`src/rtl/fp_round_pipe_if.sv`:
```
// Upstream/downstream beat bundle for fp_round_pipe.
// A beat moves across either boundary on the edge where its valid and ready are both high.
interface fp_round_pipe_if #(
    parameter int EXP_W  = 8,
    parameter int MANT_W = 23
);
    localparam int W = 1 + EXP_W + MANT_W;

    logic         valid_i;
    logic         ready_o;
    logic [W-1:0] operand_i;
    logic         guard_i;
    logic         round_i;
    logic         sticky_i;
    logic [2:0]   rm_i;
    logic         round_enable_i;
    logic         overflow_i;
    logic         underflow_i;
    logic         valid_o;
    logic         ready_i;
    logic [W-1:0] result_o;
    logic         nx_o;
    logic         uf_o;
    logic         of_o;
    logic         illegal_rm_o;

    modport slave (
        input  valid_i, operand_i, guard_i, round_i, sticky_i, rm_i,
               round_enable_i, overflow_i, underflow_i, ready_i,
        output ready_o, valid_o, result_o, nx_o, uf_o, of_o, illegal_rm_o
    );

    modport master (
        output valid_i, operand_i, guard_i, round_i, sticky_i, rm_i,
               round_enable_i, overflow_i, underflow_i, ready_i,
        input  ready_o, valid_o, result_o, nx_o, uf_o, of_o, illegal_rm_o
    );
endinterface

```
`src/rtl/fp_round_pipe.sv`:
```
// Two-stage IEEE-754 rounder: S1 makes the increment decision and significand sum,
// S2 normalises the carry, saturates overflow and produces NX/UF/OF.
module fp_round_pipe #(
    parameter int EXP_W  = 8,
    parameter int MANT_W = 23
) (
    input  logic            clk_i,
    input  logic            rst_n_i,
    input  logic            flush_i,
    fp_round_pipe_if.slave  bus
);
    localparam int W = 1 + EXP_W + MANT_W;

    localparam logic [2:0] RM_RNE = 3'b000;
    localparam logic [2:0] RM_RTZ = 3'b001;
    localparam logic [2:0] RM_RDN = 3'b010;
    localparam logic [2:0] RM_RUP = 3'b011;
    localparam logic [2:0] RM_RMM = 3'b100;

    localparam logic [EXP_W-1:0] EXP_ONES = {EXP_W{1'b1}};

    // ---------------- stage 1 combinational ----------------
    logic              in_sign;
    logic [EXP_W-1:0]  in_exp;
    logic [MANT_W-1:0] in_mant;
    logic              in_illegal;
    logic [2:0]        in_rm;
    logic              in_inexact;
    logic              in_inc;
    logic [MANT_W:0]   in_sum;
    logic              in_bypass;

    assign in_sign    = bus.operand_i[W-1];
    assign in_exp     = bus.operand_i[W-2:MANT_W];
    assign in_mant    = bus.operand_i[MANT_W-1:0];
    assign in_illegal = (bus.rm_i > RM_RMM);
    assign in_rm      = in_illegal ? RM_RNE : bus.rm_i;
    assign in_inexact = bus.guard_i | bus.round_i | bus.sticky_i;

    always_comb begin
        in_inc = 1'b0;
        case (in_rm)
            RM_RNE:  in_inc = bus.guard_i & (bus.round_i | bus.sticky_i | in_mant[0]);
            RM_RTZ:  in_inc = 1'b0;
            RM_RDN:  in_inc = in_sign & in_inexact;
            RM_RUP:  in_inc = !in_sign & in_inexact;
            RM_RMM:  in_inc = bus.guard_i;
            default: in_inc = 1'b0;
        endcase
    end

    assign in_sum = {1'b0, in_mant} + {{MANT_W{1'b0}}, in_inc};

    // Inf/NaN inputs are untouched unless upstream flagged an overflow.
    assign in_bypass = !bus.round_enable_i | ((in_exp == EXP_ONES) & !bus.overflow_i);

    // ---------------- handshake ----------------
    logic s1_valid;
    logic s2_valid;
    logic rdy_en;
    logic s1_adv;
    logic s2_adv;
    logic accept;

    assign s2_adv      = !s2_valid | bus.ready_i;
    assign s1_adv      = !s1_valid | s2_adv;
    assign bus.ready_o = rdy_en & s1_adv;
    assign accept      = bus.valid_i & bus.ready_o;

    always_ff @(posedge clk_i or negedge rst_n_i) begin
        if (!rst_n_i) begin
            rdy_en <= 1'b0;
        end else begin
            rdy_en <= 1'b1;
        end
    end

    // ---------------- stage 1 registers ----------------
    logic [W-1:0]    s1_operand;
    logic [MANT_W:0] s1_sum;
    logic            s1_inc;
    logic            s1_inexact;
    logic            s1_bypass;
    logic            s1_ovf;
    logic            s1_unf;
    logic [2:0]      s1_rm;
    logic            s1_illegal;

    always_ff @(posedge clk_i or negedge rst_n_i) begin
        if (!rst_n_i) begin
            s1_valid   <= 1'b0;
            s1_operand <= '0;
            s1_sum     <= '0;
            s1_inc     <= 1'b0;
            s1_inexact <= 1'b0;
            s1_bypass  <= 1'b0;
            s1_ovf     <= 1'b0;
            s1_unf     <= 1'b0;
            s1_rm      <= RM_RNE;
            s1_illegal <= 1'b0;
        end else begin
            if (flush_i) begin
                s1_valid <= 1'b0;
            end else if (s1_adv) begin
                s1_valid <= accept;
            end
            if (accept) begin
                s1_operand <= bus.operand_i;
                s1_sum     <= in_sum;
                s1_inc     <= in_inc;
                s1_inexact <= in_inexact;
                s1_bypass  <= in_bypass;
                s1_ovf     <= bus.overflow_i;
                s1_unf     <= bus.underflow_i;
                s1_rm      <= in_rm;
                s1_illegal <= in_illegal;
            end
        end
    end

    // ---------------- stage 2 combinational ----------------
    logic              s1_sign;
    logic [EXP_W-1:0]  s1_exp;
    logic [EXP_W-1:0]  s1_exp_inc;
    logic              s1_carry;
    logic              sat;
    logic              sat_max_finite;
    logic [W-1:0]      nxt_result;
    logic              nxt_nx;
    logic              nxt_uf;
    logic              nxt_of;

    assign s1_sign    = s1_operand[W-1];
    assign s1_exp     = s1_operand[W-2:MANT_W];
    assign s1_exp_inc = s1_exp + {{(EXP_W-1){1'b0}}, 1'b1};
    assign s1_carry   = s1_inc & s1_sum[MANT_W];

    // Modes rounding toward zero for this sign clamp to the largest finite value.
    assign sat_max_finite = (s1_rm == RM_RTZ)
                          | ((s1_rm == RM_RDN) & !s1_sign)
                          | ((s1_rm == RM_RUP) &  s1_sign);

    always_comb begin
        nxt_result = s1_operand;
        nxt_nx     = 1'b0;
        nxt_uf     = 1'b0;
        nxt_of     = 1'b0;
        sat        = 1'b0;
        if (s1_bypass) begin
            nxt_result = s1_operand;
        end else if (s1_ovf) begin
            sat = 1'b1;
        end else if (s1_unf) begin
            nxt_uf = 1'b1;
            nxt_nx = 1'b1;
        end else if (s1_carry) begin
            if (s1_exp_inc == EXP_ONES) begin
                sat = 1'b1;
            end else begin
                nxt_result = {s1_sign, s1_exp_inc, {MANT_W{1'b0}}};
                nxt_nx     = s1_inexact;
            end
        end else begin
            nxt_result = {s1_sign, s1_exp, s1_sum[MANT_W-1:0]};
            nxt_nx     = s1_inexact;
            nxt_uf     = (s1_exp == '0) & s1_inexact;
        end

        if (sat) begin
            if (sat_max_finite) begin
                nxt_result = {s1_sign, EXP_ONES - {{(EXP_W-1){1'b0}}, 1'b1}, {MANT_W{1'b1}}};
            end else begin
                nxt_result = {s1_sign, EXP_ONES, {MANT_W{1'b0}}};
            end
            nxt_of = 1'b1;
            nxt_nx = 1'b1;
            nxt_uf = 1'b0;
        end
    end

    // ---------------- stage 2 registers ----------------
    logic [W-1:0] s2_result;
    logic         s2_nx;
    logic         s2_uf;
    logic         s2_of;
    logic         s2_illegal;

    always_ff @(posedge clk_i or negedge rst_n_i) begin
        if (!rst_n_i) begin
            s2_valid   <= 1'b0;
            s2_result  <= '0;
            s2_nx      <= 1'b0;
            s2_uf      <= 1'b0;
            s2_of      <= 1'b0;
            s2_illegal <= 1'b0;
        end else begin
            if (flush_i) begin
                s2_valid <= 1'b0;
            end else if (s2_adv) begin
                s2_valid <= s1_valid;
            end
            if (s2_adv & s1_valid) begin
                s2_result  <= nxt_result;
                s2_nx      <= nxt_nx;
                s2_uf      <= nxt_uf;
                s2_of      <= nxt_of;
                s2_illegal <= s1_illegal;
            end
        end
    end

    assign bus.valid_o      = s2_valid;
    assign bus.result_o     = s2_result;
    assign bus.nx_o         = s2_nx;
    assign bus.uf_o         = s2_uf;
    assign bus.of_o         = s2_of;
    assign bus.illegal_rm_o = s2_illegal;
endmodule
```
`src/flat_wrapper.sv`:
```
// flat-port wrapper written by rule: the top's interface ports become plain ports
module fp_round_pipe_flat 
#(
    parameter int EXP_W  = 8,
    parameter int MANT_W = 23
)
  (clk_i, rst_n_i, flush_i, bus_valid_i, bus_operand_i, bus_guard_i, bus_round_i, bus_sticky_i, bus_rm_i, bus_round_enable_i, bus_overflow_i, bus_underflow_i, bus_ready_i, bus_ready_o, bus_valid_o, bus_result_o, bus_nx_o, bus_uf_o, bus_of_o, bus_illegal_rm_o);
  fp_round_pipe_if #(.EXP_W(EXP_W), .MANT_W(MANT_W)) bus_i ();
  input  logic clk_i;
  input  logic rst_n_i;
  input  logic flush_i;
  input wire logic [$bits(bus_i.valid_i)-1:0] bus_valid_i;
  input wire logic [$bits(bus_i.operand_i)-1:0] bus_operand_i;
  input wire logic [$bits(bus_i.guard_i)-1:0] bus_guard_i;
  input wire logic [$bits(bus_i.round_i)-1:0] bus_round_i;
  input wire logic [$bits(bus_i.sticky_i)-1:0] bus_sticky_i;
  input wire logic [$bits(bus_i.rm_i)-1:0] bus_rm_i;
  input wire logic [$bits(bus_i.round_enable_i)-1:0] bus_round_enable_i;
  input wire logic [$bits(bus_i.overflow_i)-1:0] bus_overflow_i;
  input wire logic [$bits(bus_i.underflow_i)-1:0] bus_underflow_i;
  input wire logic [$bits(bus_i.ready_i)-1:0] bus_ready_i;
  output wire logic [$bits(bus_i.ready_o)-1:0] bus_ready_o;
  output wire logic [$bits(bus_i.valid_o)-1:0] bus_valid_o;
  output wire logic [$bits(bus_i.result_o)-1:0] bus_result_o;
  output wire logic [$bits(bus_i.nx_o)-1:0] bus_nx_o;
  output wire logic [$bits(bus_i.uf_o)-1:0] bus_uf_o;
  output wire logic [$bits(bus_i.of_o)-1:0] bus_of_o;
  output wire logic [$bits(bus_i.illegal_rm_o)-1:0] bus_illegal_rm_o;
  assign bus_i.valid_i = bus_valid_i;
  assign bus_i.operand_i = bus_operand_i;
  assign bus_i.guard_i = bus_guard_i;
  assign bus_i.round_i = bus_round_i;
  assign bus_i.sticky_i = bus_sticky_i;
  assign bus_i.rm_i = bus_rm_i;
  assign bus_i.round_enable_i = bus_round_enable_i;
  assign bus_i.overflow_i = bus_overflow_i;
  assign bus_i.underflow_i = bus_underflow_i;
  assign bus_i.ready_i = bus_ready_i;
  assign bus_ready_o = bus_i.ready_o;
  assign bus_valid_o = bus_i.valid_o;
  assign bus_result_o = bus_i.result_o;
  assign bus_nx_o = bus_i.nx_o;
  assign bus_uf_o = bus_i.uf_o;
  assign bus_of_o = bus_i.of_o;
  assign bus_illegal_rm_o = bus_i.illegal_rm_o;
  fp_round_pipe #(.EXP_W(EXP_W), .MANT_W(MANT_W)) u_core (.clk_i(clk_i), .rst_n_i(rst_n_i), .flush_i(flush_i), .bus(bus_i));
endmodule
```
`config.mk`:
```
export PLATFORM = asap7
export DESIGN_NAME = fp_round_pipe_flat
export DESIGN_NICKNAME = d
export VERILOG_FILES = /design/src/rtl/fp_round_pipe_if.sv /design/src/rtl/fp_round_pipe.sv /design/src/flat_wrapper.sv
export SDC_FILE = /design/constraint.sdc
export NUM_CORES = 1
export LEC_CHECK = 0
export BUFFER_PORTS_ARGS = -buffer_cell BUFx2_ASAP7_75t_R
export CAP_MARGIN = 10
export CORE_ASPECT_RATIO = 0.9
export CORE_MARGIN = 1
export CORE_UTILIZATION = 40
export CORNER = WC
export CTS_CLUSTER_DIAMETER = 50
export DETAILED_ROUTE_END_ITERATION = 6
export GPL_TIMING_DRIVEN = 0
export PLACE_DENSITY = 0.62
export SYNTH_ARGS = -nofsm -noshare
export SYNTH_HDL_FRONTEND = slang
export SYNTH_SLANG_ARGS = --single-unit
```
`constraint.sdc`:
```
# times in ps, capacitances in fF
create_clock -name clk_i -period 687 [get_ports clk_i]
set_input_delay 103.05 -clock clk_i [delete_from_list [all_inputs] [get_ports clk_i]]
set_output_delay 103.05 -clock clk_i [all_outputs]
set_load 5 [all_outputs]
```
==> results of run 1 <==
per-layer routing:
metal / vias up / wire length (um)
M4: 46 / 186
M1: 2116 / -
M7: - / 0
M5: 0 / 53
M3: 371 / 801
M6: 0 / 0
M2: 3201 / 718
metrics by stage:
stage / total power [mW] / utilization / cell area (sq um) / instances
2_1_floorplan: 0.266 / - / 85.4 / 635
3_3_place_gp: 0.299 / 0.477 / 94.3 / 816
3_5_place_dp: 0.301 / 0.481 / 95.1 / 818
4_1_cts: 0.373 / 0.489 / 96.7 / 833
5_1_grt: 0.385 / 0.489 / 96.7 / 833
6_report: 0.371 / 0.489 / 96.7 / 833
synthesized netlist by cell type:
library cell / count
XOR2x2: 16
AND5x1: 7
AO21x1: 45
AO211x2: 1
OAI21x1: 4
AOI211x1: 10
AO221x1: 1
AOI21x1: 8
OR4x1: 1
AND4x1: 18
AND2x2: 11
DFFASRHQNx1: 104
NAND2x1: 46
OA211x2: 2
AOI22x1: 26
XNOR2x2: 3
AO22x1: 1
BUFx3: 2
AND3x1: 23
OAI22x1: 23
INVx1: 57
AO32x1: 1
BUFx2: 29
OR2x2: 5
BUFx6f: 3
TIEHIx1: 1
OA21x2: 30
OR3x1: 13
NAND3x1: 1
NAND2x2: 1
NOR2x1: 37
OR5x1: 1
critical path, delay by kind of cell (launching register included):
| family | cells | cell delay [ps] |
|---|---|---|
| and+or+nand+nor | 3 | 202 |
| AOI/OAI and AO/OA | 3 | 114 |
| DFF | 1 | 133 |
| buffers and inverters | 2 | 69 |
area by class of cell:
cell class,instances,area [sq um]
Buffer,34,2.73
Clock buffer,13,1.41
Clock inverter,2,0.175
Fill cell,1017,101
Inverter,57,2.49
Multi-Input combinational cell,335,36.2
Sequential cell,104,39.4
Tap cell,98,2.86
Tie cell,105,4.59
Timing Repair Buffer,85,6.85
worst max-delay path by stage:
stage                                      from                 endpoint  slack (ps)  cells after the start
after floorplan           u_core.s1_operand[24]  u_core.bus.result_o[10]         179                      8
after global placement    u_core.s1_operand[24]  u_core.bus.result_o[12]         139                      8
after detailed placement  u_core.s1_operand[24]  u_core.bus.result_o[10]         139                      8
after CTS                 u_core.s1_operand[24]   u_core.bus.result_o[4]         131                      8
after global routing      u_core.s1_operand[24]   u_core.bus.result_o[7]         115                      8
final                     u_core.s1_operand[24]   u_core.bus.result_o[4]         130                      8
power by group:
part	leakage [nW]	switching, mW	internal (mW)
Combinational	547	0.0731	0.0511
Sequential	260	0.0203	0.152
Clock	26.2	0.0441	0.0296
flip-flops by register name, summed over array words and instances, names as in the netlist:
| signal | count |
|---|---|
| u_core.rdy_en | 1 |
| u_core.bus.valid_o | 1 |
| u_core.s1_unf | 1 |
| u_core.s1_inexact | 1 |
| u_core.bus.uf_o | 1 |
| u_core.s1_inc | 1 |
| u_core.s1_illegal | 1 |
| u_core.s1_bypass | 1 |
| u_core.s1_operand | 32 |
| u_core.s1_sum | 24 |
| u_core.bus.of_o | 1 |
| u_core.bus.result_o | 32 |
| u_core.bus.illegal_rm_o | 1 |
| u_core.s1_ovf | 1 |
| u_core.s1_valid | 1 |
| u_core.bus.nx_o | 1 |
| u_core.s1_rm | 3 |
logic make-up after synthesis:
family          count (synthesis)
other cells                     1
xor+xnor                       19
buf+inv                        91
simple gates                  164
compound gates                152
flops                         104
==> impl_metrics.tcl, run 1 <==
set metrics [dict create \
    status "finished clean" \
    cts_root_buf "BUFx4" \
    rsz0062_at_grt "false" \
    drtPass1Iterations 4 \
    ctsResizeCount 0 \
    clkTransAtPathRegs_ps 43 \
    synth-simple-area-share 0.185 \
    worstSetupPathType "reg -> reg" \
    synth-adder-area-share 0 \
    finalHoldViolations 0 \
    rr_endpoint "u_core.bus.result_o[4]" \
    viasPerCell 6.88 \
    clock_skew_ps 6.77 \
    initial_core_util 0.409 \
    holdBufCountCts 0 \
    slew_viol_final 0 \
    place_congestion 0.544 \
    crit_path_max_incr_delay_ps 133 \
    cap_violations 0 \
    cts_made_buffers 9 \
    layout-drive-gt1-share 0.276 \
    arrival_ps 619 \
    ff2ff_setup_slack_ps 130 \
    drcViolationCount 0 \
    final_common_cell "BUFx2" \
    die_w_um 17.0 \
    synth_xor_area_frac 0.0377 \
    yosys-top-cells-area "DFFASRHQNx1, NAND2x1, AO21x1" \
    dieHeight_um 15.5 \
    clock_path_buffers 2 \
    yosysWarningCount 1 \
    final_nets 777 \
    core_area_sq_um 198 \
    cp.required_ps 749 \
    yosys.area.top_type "DFFASRHQNx1" \
    end_kind "register" \
    grt_pass1_vias 5280 \
    hpwl_um 1310 \
    crit_path_start_kind "register" \
    drtAntennaViolNets 0 \
    syn2layout_area_growth_pct 19.6 \
    leakage_nw 834 \
    ys_seq_area_frac 0.487 \
    grt-ovfl-total 0 \
    num_antenna_cells 0 \
    maxSlewHeadroom 0.585 \
    synth_compound_area_frac 0.224 \
    fp.dieArea_sq_um 263 \
    clkLatencyLatePin_ps 96 \
    fin_crit_sh 0.811 \
    std_cell_rows 49 \
    power_density_mw_per_mm2 3830 \
    synth_area_sq_um 80.9 \
    ff2ff_path_depth 8 \
    vias 5734 \
    path_cells "OR4x1 -> OR5x1 -> OAI21x1 -> NAND2x2 -> OA21x2 -> BUFx6f -> BUFx6f -> AOI22x1" \
    postCtsSetupRepairBufs 0 \
    final_cell_mix "BUFx2, TIEHIx1, DFFASRHQNx1, INVx1, NAND2x1" \
    timing.rr.start "u_core.s1_operand[24]" \
    grt_first_pass_wirelength_um 2770 \
    cts_sinks 104 \
    fin_ws_ps 130 \
    crit_top_cell "BUFx6f" \
    port_buffers 83 \
    grt_use_m4 0.0304 \
    ys_types 32 \
    worstMarginPinSlew_ps 133 \
    io_pins 84 \
    vdd_drop_max_v 0.00147 \
    use_m3 0.153 \
    slowest_stage "DFFASRHQNx1" \
    cts_tree "done" \
    synth_area_per_cell_sq_um 0.152 \
    synthCells 531 \
    track_usage 0.0825 \
    wl_um 1760 \
    top_usage_layer "M2" \
    yosys.area.top_type_share 0.487 \
    drt_iter0_markers 86 \
    hp-class "in -> async" \
    grtUsagem2 0.206 \
    setup-tns-final_ps 0 \
    fmax_mhz 1800 \
    synth_comb_area_leader "compound AO/OA/AOI/OAI gates" \
    whs_ps 8.41 \
    htreeDepth 3 \
    finalSetupViolations 0 \
    grt_max_degree 44 \
    avgRoutedWirePerCell_um 2.11 \
    min_period_ps 557 \
    pre_cts_ws_ps 139 \
    cp_max_fo 10 \
    ys_seq_elements 104 \
]
No activity file was read; power rests on OpenSTA's default activity.
==> run 2: changes to the inputs <==
--- a/config.mk
+++ b/config.mk
@@ -5,6 +5,7 @@
 export SDC_FILE = /design/constraint.sdc
 export NUM_CORES = 1
 export LEC_CHECK = 0
+export ABC_AREA = 1
 export BUFFER_PORTS_ARGS = -buffer_cell BUFx2_ASAP7_75t_R
 export CAP_MARGIN = 10
 export CORE_ASPECT_RATIO = 0.9
@@ -14,7 +15,7 @@
 export CTS_CLUSTER_DIAMETER = 50
 export DETAILED_ROUTE_END_ITERATION = 6
 export GPL_TIMING_DRIVEN = 0
-export PLACE_DENSITY = 0.62
+export PLACE_DENSITY = 0.63
 export SYNTH_ARGS = -nofsm -noshare
 export SYNTH_HDL_FRONTEND = slang
 export SYNTH_SLANG_ARGS = --single-unit
==> constraint.sdc (replaced) <==
# times in ps, capacitances in fF
create_clock -name clk_i -period 450 [get_ports clk_i]
set_input_delay 67.5 -clock clk_i [delete_from_list [all_inputs] [get_ports clk_i]]
set_output_delay 67.5 -clock clk_i [all_outputs]
set_load 5 [all_outputs]
==> run 2 against run 1 <==
  * The run now ends with negative setup slack unresolved
  * Critical path type unchanged
  * Wire length up 17%
  * Cell area up 14%
  * Combinational power increased by 74%
  * Critical endpoint is now u_core.bus.result_o[7]
  * Critical path depth up 2
==> impl_metrics.tcl, run 2 <==
set metrics [dict create \
    status "finished with violations" \
    violations "negative setup slack" \
    cp.required_ps 515 \
    clock_skew_ps 7.34 \
    cts_made_buffers 9 \
    io_pins 84 \
    wl_m3_um 959 \
    finalHoldViolations 0 \
    viasPerCell 6.55 \
    cp_max_fo 5 \
    rsz0062_at_grt "true" \
    fin_ws_ps -22.8 \
    yosys.area.top_type_share 0.442 \
    synth_area_sq_um 89.1 \
    drt_iter0_markers 150 \
    whs_ps 7.06 \
    final_cell_mix "BUFx2, INVx1, TIEHIx1, DFFASRHQNx1, AO21x1" \
    htreeDepth 3 \
    wl_m2_um 844 \
    final_nets 967 \
    wl_m4_um 190 \
    arrival_ps 538 \
    fin_crit_sh 1.05 \
    place_congestion 0.591 \
    cts_tree "done" \
    grt_pass1_vias 6143 \
    ff2ff_path_depth 10 \
    vias 6745 \
    grt_max_degree 39 \
    clkLatencyLatePin_ps 99 \
    syn2layout_area_growth_pct 23.9 \
    power_density_mw_per_mm2 5330 \
    dieHeight_um 16.2 \
    synth_flop_cell "DFFASRHQNx1" \
    final_common_cell "BUFx2" \
    leakage_nw 1000 \
    hp-class "in -> async" \
    setup-tns-final_ps -406 \
    avgRoutedWirePerCell_um 1.99 \
    min_period_ps 473 \
    cap_violations 0 \
    totalPowerFinal_mw 0.588 \
    crit_path_start_kind "register" \
    std_cell_rows 52 \
    cts_sinks 104 \
    num_antenna_cells 0 \
    clock_path_buffers 2 \
    hpwl_um 1520 \
    ff_latch_area_sq_um 39.4 \
    post-synth-top-count-cell "INVx1" \
    yosys-top-cells-area "DFFASRHQNx1, AO21x1, AND3x1" \
    layout-drive-gt1-share 0.265 \
    finalSetupViolations 25 \
    fp.dieArea_sq_um 286 \
    place_area_sq_um 103 \
    core_area_sq_um 220 \
    clkTransAtPathRegs_ps 46 \
    finish.utilization 0.502 \
    cts_root_buf "BUFx4" \
    initial_core_util 0.405 \
    ys_types 33 \
    fmax_mhz 2110 \
    synthCells 670 \
    synth_area_per_cell_sq_um 0.133 \
    port_buffers 82 \
    end_kind "register" \
    worstMarginPinSlew_ps 229 \
    final_cell_area_sq_um 110 \
    top_layer "M5" \
    slew_viol_final 0 \
    ys_seq_area_frac 0.442 \
    track_usage 0.0878 \
    ys_top_cells_by_count "INVx1, DFFASRHQNx1, AO21x1" \
    worstSetupPathType "reg -> reg" \
    vdd_drop_max_v 0.00187 \
    wl_um 2050 \
    drcViolationCount 0 \
    yosys.area.top_type "DFFASRHQNx1" \
    drtPass1Iterations 4 \
    grt-ovfl-total 0 \
    multi_input_area_sq_um 41.3 \
    grt_first_pass_wirelength_um 3200 \
    yosysWarningCount 1 \
    ys_seq_elements 104 \
    maxSlewHeadroom 0.285 \
    die_w_um 17.7 \
    nFillCells 1290 \
    async_reset_ff_frac 1.00 \
    drtAntennaViolNets 0 \
]
==> run 2: path summary, 6_finish.rpt <==
| kind | from | to | slack, ps |
|---|---|---|---|
| min | rst_n_i | u_core.s1_operand[16] | 7 |
| min in group clk_i | bus_operand_i[12] | u_core.s1_sum[12] | 10 |
| max in group asynchronous | rst_n_i | u_core.bus.result_o[4] | 332 |
| max reg2reg | u_core.s1_operand[27] | u_core.bus.result_o[7] | -23 |
| min reg2reg | u_core.s1_sum[5] | u_core.s1_sum[5] | 81 |
| max | u_core.s1_operand[27] | u_core.bus.result_o[7] | -23 |
==> run 2: power breakdown <==
group,leakage [nW],total [mW],internal [mW],switching [mW]
Clock,29.7,0.121,0.0492,0.0723
Combinational,721,0.218,0.0906,0.126
Sequential,253,0.249,0.226,0.0226
==> run 2: kinds of logic after synthesis <==
| logic type | share of synthesized area |
|---|---|
| XOR/XNOR | 0.0146 |
| flip-flops | 0.442 |
| AND/OR/NAND/NOR | 0.234 |
| other | 0.000491 |
| buffers and inverters | 0.0961 |
| AO/OA/AOI/OAI | 0.213 |
==> run 2: metrics by stage <==
| step | cells | setup slack, ps |
|---|---|---|
| global placement | 960 | -89.9 |
| CTS | 1018 | -24.9 |
| finish | 1030 | -22.8 |
| global route | 1030 | -40.2 |
| floorplan | 774 | -24.9 |
| detailed placement | 962 | -90.2 |
==> run 2: routing by layer <==
layer  up-vias  global-route usage
M7           -                   0
M6           0                   0
M5           0              0.0218
M4          66              0.0242
M3         371               0.166
M2        3731               0.218
M1        2577                   -
==> run 2: timing repair <==
| action | in CTS | in global routing |
|---|---|---|
| pin swaps | 14 | 5 |
| endpoints found under the setup margin | 87 | 63 |
| resized for setup | 36 | 6 |
| hold buffers | 14 | 4 |
| setup buffers | 25 | 8 |
| cloned | 1 | 0 |
| hold endpoints to repair | 47 | 4 |
==> run 2: critical path, cell delays in order, from the launching register on <==
cell and delay (ps):
DFFASRHQNx1 108, INVx2 21, AND4x1 50, NAND2x1 20, OR3x1 54, OAI21x1 30
NAND2x2 23, INVx2 16, AOI21x1 36, BUFx3 55, AOI22x1 25
==> run 2: cell type report <==
cell class	instances	share of cell area
multi-input combinational	402	0.374
sequential	104	0.357
timing repair buffer	136	0.0974
inverter	129	0.0528
tie	105	0.0416
buffer	34	0.0335
tap	104	0.0275
clock buffer	12	0.0131
clock inverter	4	0.00290
==> run 3: changes to the inputs <==
--- a/config.mk
+++ b/config.mk
@@ -8,7 +8,6 @@
 export ABC_AREA = 1
 export BUFFER_PORTS_ARGS = -buffer_cell BUFx2_ASAP7_75t_R
 export CAP_MARGIN = 10
-export CORE_ASPECT_RATIO = 0.9
 export CORE_MARGIN = 1
 export CORE_UTILIZATION = 40
 export CORNER = WC
==> run 3 against run 2 <==
  * The flow still finishes with violations (negative setup slack)
  * Fmax decreased by 1.5%
  * Global-route usage down 0.069 points
  * Non-clock buffer count is 2 lower
  * Clock-buffer cell count unchanged
  * Via count down 2.7%
  * Die area is essentially flat
  * Wire length is 2.7% lower
  * Clock power is essentially flat
  * Critical path depth is the same
  * Hold slack got worse by 0.65 ps
  * Critical path type unchanged
  * Largest power group unchanged
==> impl_metrics.tcl, run 3 (synthesis gave the netlist of run 2 again) <==
set metrics [dict create \
    port_buffers 82 \
    end_kind "register" \
    power_density_mw_per_mm2 5320 \
    final_cell_mix "BUFx2, INVx1, TIEHIx1, DFFASRHQNx1, AO21x1" \
    final_nets 965 \
    std_cell_rows 54 \
    status "finished with violations" \
    slew_viol_final 0 \
    ff2ff_setup_slack_ps -30 \
    clkTransAtPathRegs_ps 45 \
    fin_ws_ps -29.9 \
    cp_max_fo 10 \
    timing.rr.start "u_core.s1_operand[27]" \
    core_area_sq_um 217 \
    drt_iter0_markers 144 \
    place_congestion 0.577 \
    drtAntennaViolNets 0 \
    dpl.cell_count 966 \
    slowest_stage "DFFASRHQNx1" \
    totalPowerFinal_mw 0.588 \
    fin_crit_sh 1.07 \
    finalHoldViolations 0 \
    crit_path_max_incr_delay_ps 106 \
    io_pins 84 \
    path_cells "INVx2 -> AND4x1 -> NAND2x1 -> OR3x1 -> OAI21x1 -> NAND2x2 -> INVx2 -> AOI21x1 -> BUFx6f -> AOI22x1" \
    num_antenna_cells 0 \
    cts_made_buffers 9 \
    drcViolationCount 0 \
    dieHeight_um 16.9 \
    clkLatencyLatePin_ps 99 \
    grt_first_pass_wirelength_um 3130 \
    hpwl_um 1500 \
    min_to "u_core.s1_sum[18]" \
    cp.required_ps 517 \
    min_path_cells 3 \
    rsz0062_at_grt "true" \
    cts_root_buf "BUFx4" \
    crit_top_cell "INVx2" \
    clock_path_buffers 2 \
    fp.dieArea_sq_um 286 \
    cp_num_buf_inv 3 \
    cts_sinks 104 \
    track_usage 0.0871 \
    avgRoutedWirePerCell_um 1.94 \
    arrival_ps 547 \
    worstHoldStart "bus_operand_i[18]" \
    maxSlewHeadroom 0.446 \
    wl_m4_um 180 \
    grt_max_degree 48 \
    cts_tree "done" \
    die_w_um 16.9 \
    ff2ff_path_depth 10 \
    layout-drive-gt1-share 0.261 \
    worstSetupPathType "reg -> reg" \
    path_delay_family "simple AND/OR/NAND/NOR gates" \
    stdcell_count 1032 \
    fmax_mhz 2080 \
    viasPerCell 6.36 \
    cap_violations 0 \
    grt-ovfl-total 0 \
    min_period_ps 480 \
    place_area_sq_um 104 \
    vias 6566 \
    nFillCells 1301 \
    finalSetupViolations 25 \
    syn2layout_area_growth_pct 24.1 \
    rr_endpoint "u_core.bus.result_o[8]" \
    whs_ps 6.41 \
    drtPass1Iterations 3 \
    final_cell_area_sq_um 111 \
    leakage_nw 1010 \
    violations "negative setup slack" \
    grt_pass1_vias 6073 \
    htreeDepth 3 \
    clock_skew_ps 8.47 \
    final_common_cell "BUFx2" \
    vdd_drop_max_v 0.00162 \
    hp-class "in -> reg" \
    wl_m3_um 970 \
    wl_m2_um 777 \
    wl_um 2000 \
    initial_core_util 0.412 \
    worstMarginPinSlew_ps 177 \
    crit_path_start_kind "register" \
]
## run 3: area by class of cell
class                   instances  area (sq um)  area share
clock inverters                 4         0.437     0.00396
well taps                     108          3.15      0.0285
multi-input cells             402          41.4       0.374
tie cells                     105          4.59      0.0415
clock buffers                  12          1.37      0.0124
plain buffers                  34          3.66      0.0331
flip-flops and latches        104          39.4       0.356
repair buffers                134          10.8      0.0974
inverters                     129          5.82      0.0526
## run 3: how the worst max path moves through the flow
stage,to,depth (start not counted),from,slack (ps)
detailed placement,u_core.bus.result_o[4],10,u_core.s1_operand[28],-90
finish,u_core.bus.result_o[8],10,u_core.s1_operand[27],-30
global placement,u_core.bus.result_o[7],10,u_core.s1_operand[28],-95
CTS,u_core.bus.result_o[13],10,u_core.s1_operand[27],-28
global route,u_core.bus.result_o[7],10,u_core.s1_operand[24],-39
floorplan,u_core.bus.result_o[10],10,u_core.s1_operand[25],-25
## run 3: metal layers
| metal | GRT usage | share of wire |
|---|---|---|
| M2 | 0.211 | 0.39 |
| M3 | 0.170 | 0.49 |
| M4 | 0.0186 | 0.090 |
| M5 | 0.0275 | 0.035 |
| M6 | 0 | 0 |
| M7 | 0 | 0 |
## run 3: power by group
part	leakage, nW	internal [mW]	switching [mW]
logic	723	0.0907	0.126
clock network	31.1	0.0482	0.0744
registers	253	0.226	0.0223
## run 3: worst reg2reg max path, stage by stage, from the launching register on
cell,delay (ps)
DFFASRHQNx1,106
INVx2,22
AND4x1,50
NAND2x1,21
OR3x1,55
OAI21x1,31
NAND2x2,24
INVx2,17
AOI21x1,40
BUFx6f,56
AOI22x1,26
## run 3: per-stage QoR
stage / TNS [ps] / utilization / worst slack (ps)
floorplan: -497 / - / -24.9
global placement: -3781 / 0.475 / -94.8
detailed placement: -3658 / 0.479 / -90.2
CTS: -558 / 0.504 / -28.3
global route: -870 / 0.511 / -39.0
finish: -608 / 0.511 / -29.9
## run 3: what timing repair did
action,CTS,global route
hold endpoints to repair,40,3
setup buffers,21,10
pin swaps,14,14
resized for setup,32,8
cloned,1,0
endpoints found under the setup margin,87,61
hold buffers,15,3
